<file path="src/rtl/alu_seq_unit.sv">
// Handshaked multi-cycle ALU responder: one op per request, result held until taken.
// Define ALU_MUL_EN to build func 8 as an iterative shift-add multiplier; otherwise func 8 is illegal.
module alu_seq_unit #(
    parameter int W = 4
) (
    input  logic         clk,
    input  logic         reset,
    input  logic         in_valid,
    output logic         in_ready,
    input  logic [W-1:0] a,
    input  logic [W-1:0] b,
    input  logic [3:0]   func,
    output logic         out_valid,
    input  logic         out_ready,
    output logic [W-1:0] out,
    output logic         carry,
    output logic         zero,
    output logic         err
);

    // Handshake: a transfer happens on a clk edge where valid && ready are both high.
    // Requests are taken only in IDLE; the result is offered only in DONE, and
    // out/carry/zero/err hold steady until the consumer's out_ready completes it.
    typedef enum logic [1:0] {
        IDLE = 2'd0,
        MUL  = 2'd1,
        DONE = 2'd2
    } state_t;

    state_t state;
    state_t state_next;

    logic         accept;
    logic         load_alu;
    logic [W:0]   sum;
    logic [W:0]   diff;
    logic [W-1:0] alu_out;
    logic         alu_carry;
    logic         alu_err;

    assign in_ready  = (state == IDLE) && !reset;
    assign out_valid = (state == DONE);
    assign accept    = in_valid && in_ready;
    assign load_alu  = accept && (state_next == DONE);

    always_comb begin
        alu_out   = '0;
        alu_carry = 1'b0;
        alu_err   = 1'b0;
        sum       = {1'b0, a} + {1'b0, b};
        diff      = {1'b0, a} - {1'b0, b};
        case (func)
            4'd0: begin alu_out = sum[W-1:0];  alu_carry = sum[W];  end
            4'd1: begin alu_out = diff[W-1:0]; alu_carry = diff[W]; end
            4'd2: alu_out = a & b;
            4'd3: alu_out = a | b;
            4'd4: alu_out = a ^ b;
            4'd5: alu_out = ~a;
            4'd6: begin alu_out = {a[W-2:0], 1'b0}; alu_carry = a[W-1]; end
            4'd7: begin alu_out = {1'b0, a[W-1:1]}; alu_carry = a[0];   end
            default: alu_err = 1'b1;
        endcase
    end

`ifdef ALU_MUL_EN
    localparam int CW = $clog2(W + 1);

    logic [2*W-1:0] acc;
    logic [2*W-1:0] mcand;
    logic [W-1:0]   mplier;
    logic [CW-1:0]  cnt;
    logic           mul_done;

    assign mul_done = (state == MUL) && (cnt == CW'(W));

    // One multiplier bit per cycle, LSB first; the extra cycle after the last
    // iteration registers the product into the result flops.
    always_ff @(posedge clk or posedge reset) begin
        if (reset) begin
            acc    <= '0;
            mcand  <= '0;
            mplier <= '0;
            cnt    <= '0;
        end else if (accept) begin
            acc    <= '0;
            mcand  <= {{W{1'b0}}, a};
            mplier <= b;
            cnt    <= '0;
        end else if (state == MUL && !mul_done) begin
            if (mplier[0]) acc <= acc + mcand;
            mcand  <= mcand << 1;
            mplier <= mplier >> 1;
            cnt    <= cnt + CW'(1);
        end
    end
`endif

    always_comb begin
        state_next = state;
        case (state)
            IDLE: begin
                if (accept) begin
`ifdef ALU_MUL_EN
                    state_next = (func == 4'd8) ? MUL : DONE;
`else
                    state_next = DONE;
`endif
                end
            end
`ifdef ALU_MUL_EN
            MUL:  if (mul_done) state_next = DONE;
`endif
            DONE: if (out_ready) state_next = IDLE;
            default: state_next = IDLE;
        endcase
    end

    always_ff @(posedge clk or posedge reset) begin
        if (reset) state <= IDLE;
        else       state <= state_next;
    end

    always_ff @(posedge clk or posedge reset) begin
        if (reset) begin
            out   <= '0;
            carry <= 1'b0;
            zero  <= 1'b0;
            err   <= 1'b0;
        end else if (load_alu) begin
            out   <= alu_out;
            carry <= alu_carry;
            zero  <= (alu_out == '0);
            err   <= alu_err;
        end
`ifdef ALU_MUL_EN
        else if (mul_done) begin
            out   <= acc[W-1:0];
            carry <= |acc[2*W-1:W];
            zero  <= (acc[W-1:0] == '0);
            err   <= 1'b0;
        end
`endif
    end

endmodule

</file>
<file path="config.mk">
export PLATFORM = ihp-sg13g2
export DESIGN_NAME = alu_seq_unit
export DESIGN_NICKNAME = d
export VERILOG_FILES = /design/src/rtl/alu_seq_unit.sv
export SDC_FILE = /design/constraint.sdc
export NUM_CORES = 1
export LEC_CHECK = 0
export ABC_AREA = 0
export BUFFER_PORTS_ARGS = -buffer_cell sg13g2_buf_2
export CORE_AREA = 24 24 101 104
export DETAILED_ROUTE_END_ITERATION = 12
export DIE_AREA = 0 0 125 128
export GPL_TIMING_DRIVEN = 0
export HOLD_SLACK_MARGIN = 0.08
export PLACE_DENSITY = 0.44
export SKIP_CTS_REPAIR_TIMING = 1
export SYNTH_ARGS = -nofsm -noshare
export SYNTH_HDL_FRONTEND = slang
export SYNTH_SLANG_ARGS = --single-unit
</file>
<file path="constraint.sdc">
create_clock -name clk -period 2.4 [get_ports clk]
set_input_delay 0.24 -clock clk [delete_from_list [all_inputs] [get_ports clk]]
set_output_delay 0.24 -clock clk [all_outputs]
set_load 0.01 [all_outputs]
</file>
* Word level (Yosys, flattened, before mapping) *
Cells that the tools add are included.
W data, S select, Z words.

cells by class
  muxes and demuxes = 6
  $add $sub $neg = 2
  equality and inequality tests = 9
  reduce and logical (&&, ||, !) cells = 8
  bitwise gates (word level) = 4

operator list
  cell                  number
  $pmux W4 S8           1
  $eq A4 B3 Y1 const B  4
  $eq A4 B2 Y1 const B  2
  $logic_not A4 Y1      2
  $reduce_or A8 Y1      1
  $add A4 B4 Y5         1
  $sub A4 B4 Y5         1
  $and A4 B4 Y4         1
  $eq A2 B2 Y1 const B  2
  $eq A4 B1 Y1 const B  1
  $mux W2               2
  $not A4 Y4            1
  $or A4 B4 Y4          1
  $pmux W1 S4           1
  $pmux W2 S2           1
  $xor A4 B4 Y4         1
  $logic_and A1 B1 Y1   3
  $logic_not A2 Y1      1
  $logic_not A1 Y1      1
  $mux W1               1

storage, ports and cells
  output and inout port bits = 9
  word-level logic and storage cells = 34
  register bits after elaboration = 9

* Longest topological paths before layout *
  word-level depth = 7
  depth in mapped cells = 8

* Least setup slack after synthesis *
Ideal clock, no wire load.

  path kind = input to register
  start = input port func[0]
  end = register zero
  data arrival time = 0.956 ns
  stages = 7
  path slack = 1.315 ns
  required time = 2.271 ns
  setup time = 0.129 ns
  cells stage by stage = buf_4 -> buf_4 -> a221oi_1 -> nor4_1 -> nor4_2 -> nand4_1 -> o21ai_1

between the ends
  word-level cells in the longest chain between the ends = 3
  elaborated cells on any way between the ends = 10
  those cells by class = eq/ne: 7; mux: 1; reduce/logical: 2

ends and longest elaborated chain
  element                                     line  source
  from (decl)                                 12    input logic [3:0] func,
  $eq A4 B3 Y1, or another cell as far along  52    case (func)
  $pmux W4 S8 *                               52
  $logic_not A4 Y1 *                          132   zero <= (alu_out == '0);
  to (signal assigned)                        132
  to (decl)                                   17    output logic zero,

Mark *: on every way between the ends. The rest lies on a longest branch, timed or not.
A chain may end at the register's enable or synchronous reset.

* Worst setup path in the final report *
  start = input port a[1]
  end = register zero

between the ends
  word-level cells in the longest chain between the ends = 3
  elaborated cells on any way between the ends = 8
  those cells by class = add/sub: 2; mux: 1; bitwise: 4; reduce/logical: 1

ends and longest elaborated chain
  element                                      line  source
  from (decl)                                  10    input logic [W-1:0] a,
  $sub A4 B4 Y5, or another cell as far along  51    diff = {1'b0, a} - {1'b0, b};
  $pmux W4 S8 *                                52
  $logic_not A4 Y1 *                           132

Marks and branches as above.

==> metrics.md <==
| Metric | Value |
|---|---|
| Synth Instances | `126` |
| # nets final | `173` |
| CP max-delay cell | `o21ai_1` |
| Number of max-cap violations | `0` |
| Main area contributors after synthesis | `dfrbpq_1, o21ai_1, a21oi_1` |
| Synthesized area | `1608 um2` |
| Crit path kind | `in -> reg` |
| Remaining global-route overflow | `0` |
| Worst Slack Setup Final | `1.129 ns` |
| Post-route setup TNS | `0 ns` |
| Hold WC Path Type | `in -> reg` |
| Initial DRC count | `62` |
| GP Congestion | `0.5195` |
| Synth area leader | `dfrbpq_1` |
| Commonest cells in the synthesized netlist | `o21ai_1, nor2_1, a21oi_1, nand2_1, dfrbpq_1` |
| Pin count of the biggest net entering global routing | `9` |
| Max_slew headroom | `91.55%` |
| Max-slew violations | `0` |
| F_max | `786.9 MHz` |
| Clock latency on the worst-skew pair | `0.16 ns` |
| Core area | `approximately 5800 um2` |
| Top cell type's share of synthesized area | `24.38%` |
| Share of layout cells above drive strength 1 | `25.16%` |
| IO buf count | `20` |
| Routed wire length | `~3800 um` |
| Antenna cells | `0` |
| Max-fanout violation count | `0` |
| Syn nets | `142` |
| Ys flop type | `dfrbpq_1` |
| Yosys warning count | `1` |
| Top Family by Delay on Critical Path | `compound AO/OA/AOI/OAI gates` |
| Initial DRT Pass Iterations | `4` |
| Seq cells post-synth | `8` |
| Via density | `6.135` |
| Pre-CTS setup slack | `0.9246 ns` |
| Sequential share of the synthesized area | `24.38%` |
| Hpwl dp | `3199 um` |
| First-pass GRT wire length | `6026 um` |
| Chip height | `around 130 um` |
| Leak | `249.0 nW` |
| Buf+Inv Stages, Crit Path | `2` |
| Crit path top cell by count | `o21ai_1` |
| Arrival time of the worst setup path | `1.30 ns` |
| Clk root buf | `buf_4` |
| Area delta synth->final | `16.70%` |
| Status | `finished, final reports clean` |
| Vias in the first global route | `991` |
| Area after DPL | `1833 um2` |
| Reg clk slew, reported paths | `0.03 ns` |
| CP peak stage delay | `0.19 ns` |
| IO Pins | `25` |
| Critical Path Sink Type | `flip-flop` |
| H-tree depth | `1` |
| CP Max Fanout | `8` |
| Synth Area per Inst | `12.76 um2` |
| Power density over the cells | `219.6 nW/um2` |
| DIE WIDTH | `125 um` |
| Final setup fails | `0` |
| Final hold violations | `0` |
| Worst path cell trace | `buf_16, buf_1, nor2b_1, o21ai_1, xor2_1, a221oi_1, nand4_1, o21ai_1` |
| DRT antenna net count | `0` |
| RSZ-0062 raised after global routing | `false` |
| Initial antenna violation count | `0` |
| Clk sink count | `8` |
| Die Area | `16000 um2` |
| TritonCTS clock tree | `built` |
| Gr usage total | `3.311%` |
| Rows | `20` |
| Vias | `951` |
| VDD IR max | `between 0.002 and 0.003 V` |
| Actual slew at the worst max-slew pin | `0.2118 ns` |
| Worst EP required | `around 2.4 ns` |
| Final cycle utilization of the critical path | `~53%` |
| Crit path time final | `1.271 ns` |
| CP startpoint kind | `input pin` |
| Tapcells | `0` |
| Yosys cell types | `32` |
| Layout Cell Area excl Fill | `~1900 um2` |
| Initial Util | `between 20 and 30%` |
| CTS Buf Count | `3` |
| DRC Markers | `0` |
| Routed WL per cell | `roughly 24 um` |
| Most frequent cell after synthesis | `o21ai_1` |
| Max Clock Skew | `0.001143 ns` |
| CTS Buffer Depth | `2` |
## path summary, 6_finish.rpt
| kind | from | endpoint | slack [ns] | cells past startpoint |
|---|---|---|---|---|
| worst min-delay path | out_ready | state[1] | 0.21 | 2 |
| worst min register to register | out[0] | out[0] | 0.28 | 2 |
| max in group asynchronous | reset | out[1] | 1.92 | 2 |
| worst max register to register | state[1] | zero | 1.44 | 5 |
| worst max-delay path | a[1] | zero | 1.13 | 8 |
| min in group asynchronous | reset | out[2] | 0.46 | 2 |
## kinds of logic after synthesis
kind of cell,synth area share [%]
flip-flops,24.38
XOR/XNOR,4.515
buffers and inverters,11.06
multiplexers,2.257
AND/OR/NAND/NOR,35.44
AO/OA/AOI/OAI,22.34
## cell type report
| type | count | area (um2) |
|---|---|---|
| inverter | 6 | 34.47 |
| buffer | 9 | 143.3 |
| clock buffer | 3 | 43.55 |
| fill | 416 | 3930 |
| sequential | 8 | 391.9 |
| timing repair buffer | 26 | 225.0 |
| multi-input combinational | 103 | 1038 |
## sequential cells by signal, indices dropped and copies added (netlist names)
signal  cells
state       1
out         4
zero        1
err         1
carry       1
## power breakdown
part	switching, W	internal [W]
Clock	0.0000278	0.0000456
Combinational	0.0000613	0.0000590
Sequential	0.00000687	0.000211
Total	0.0000959	0.000316
## metal layers
layer / track usage [%] / up-vias / wire (um)
Metal5: 0 / - / 0
Metal2: 7.894 / 422 / 1811
Metal4: 0.1787 / 0 / 114
Metal1: - / 508 / -
Metal3: 5.495 / 21 / 1831
## per-stage QoR
| step | hold slack (ns) | total power (W) | util (%) | std cells |
|---|---|---|---|---|
| floorplan | 0.2838 | 0.0002940 | - | 126 |
| global placement | 0.2717 | 0.0003399 | 30.81 | 146 |
| detailed placement | 0.2753 | 0.0003430 | 31.56 | 152 |
| CTS | 0.2125 | 0.0004171 | 32.31 | 155 |
| global route | 0.2285 | 0.0004354 | 32.31 | 155 |
| finish | 0.2133 | 0.0004120 | 32.31 | 155 |
## placed cells by master, fill, tap and decap left out, drive strengths merged
cell type	synthesis	layout
nor2b	8	8
mux2	2	2
xnor2	2	2
xor2	3	3
and2	3	3
nand2b	6	6
inv	6	6
a22oi	2	2
nor4	4	4
nand2	11	11
dfrbpq	8	8
a21o	3	3
or2	3	3
nor3	5	5
a221oi	5	5
nand3	3	3
and3	1	1
o21ai	15	15
nand4	1	1
buf	9	38
or3	3	3
or4	1	1
nor2	12	12
a21oi	10	10
Power figures use the tool's default switching activity.
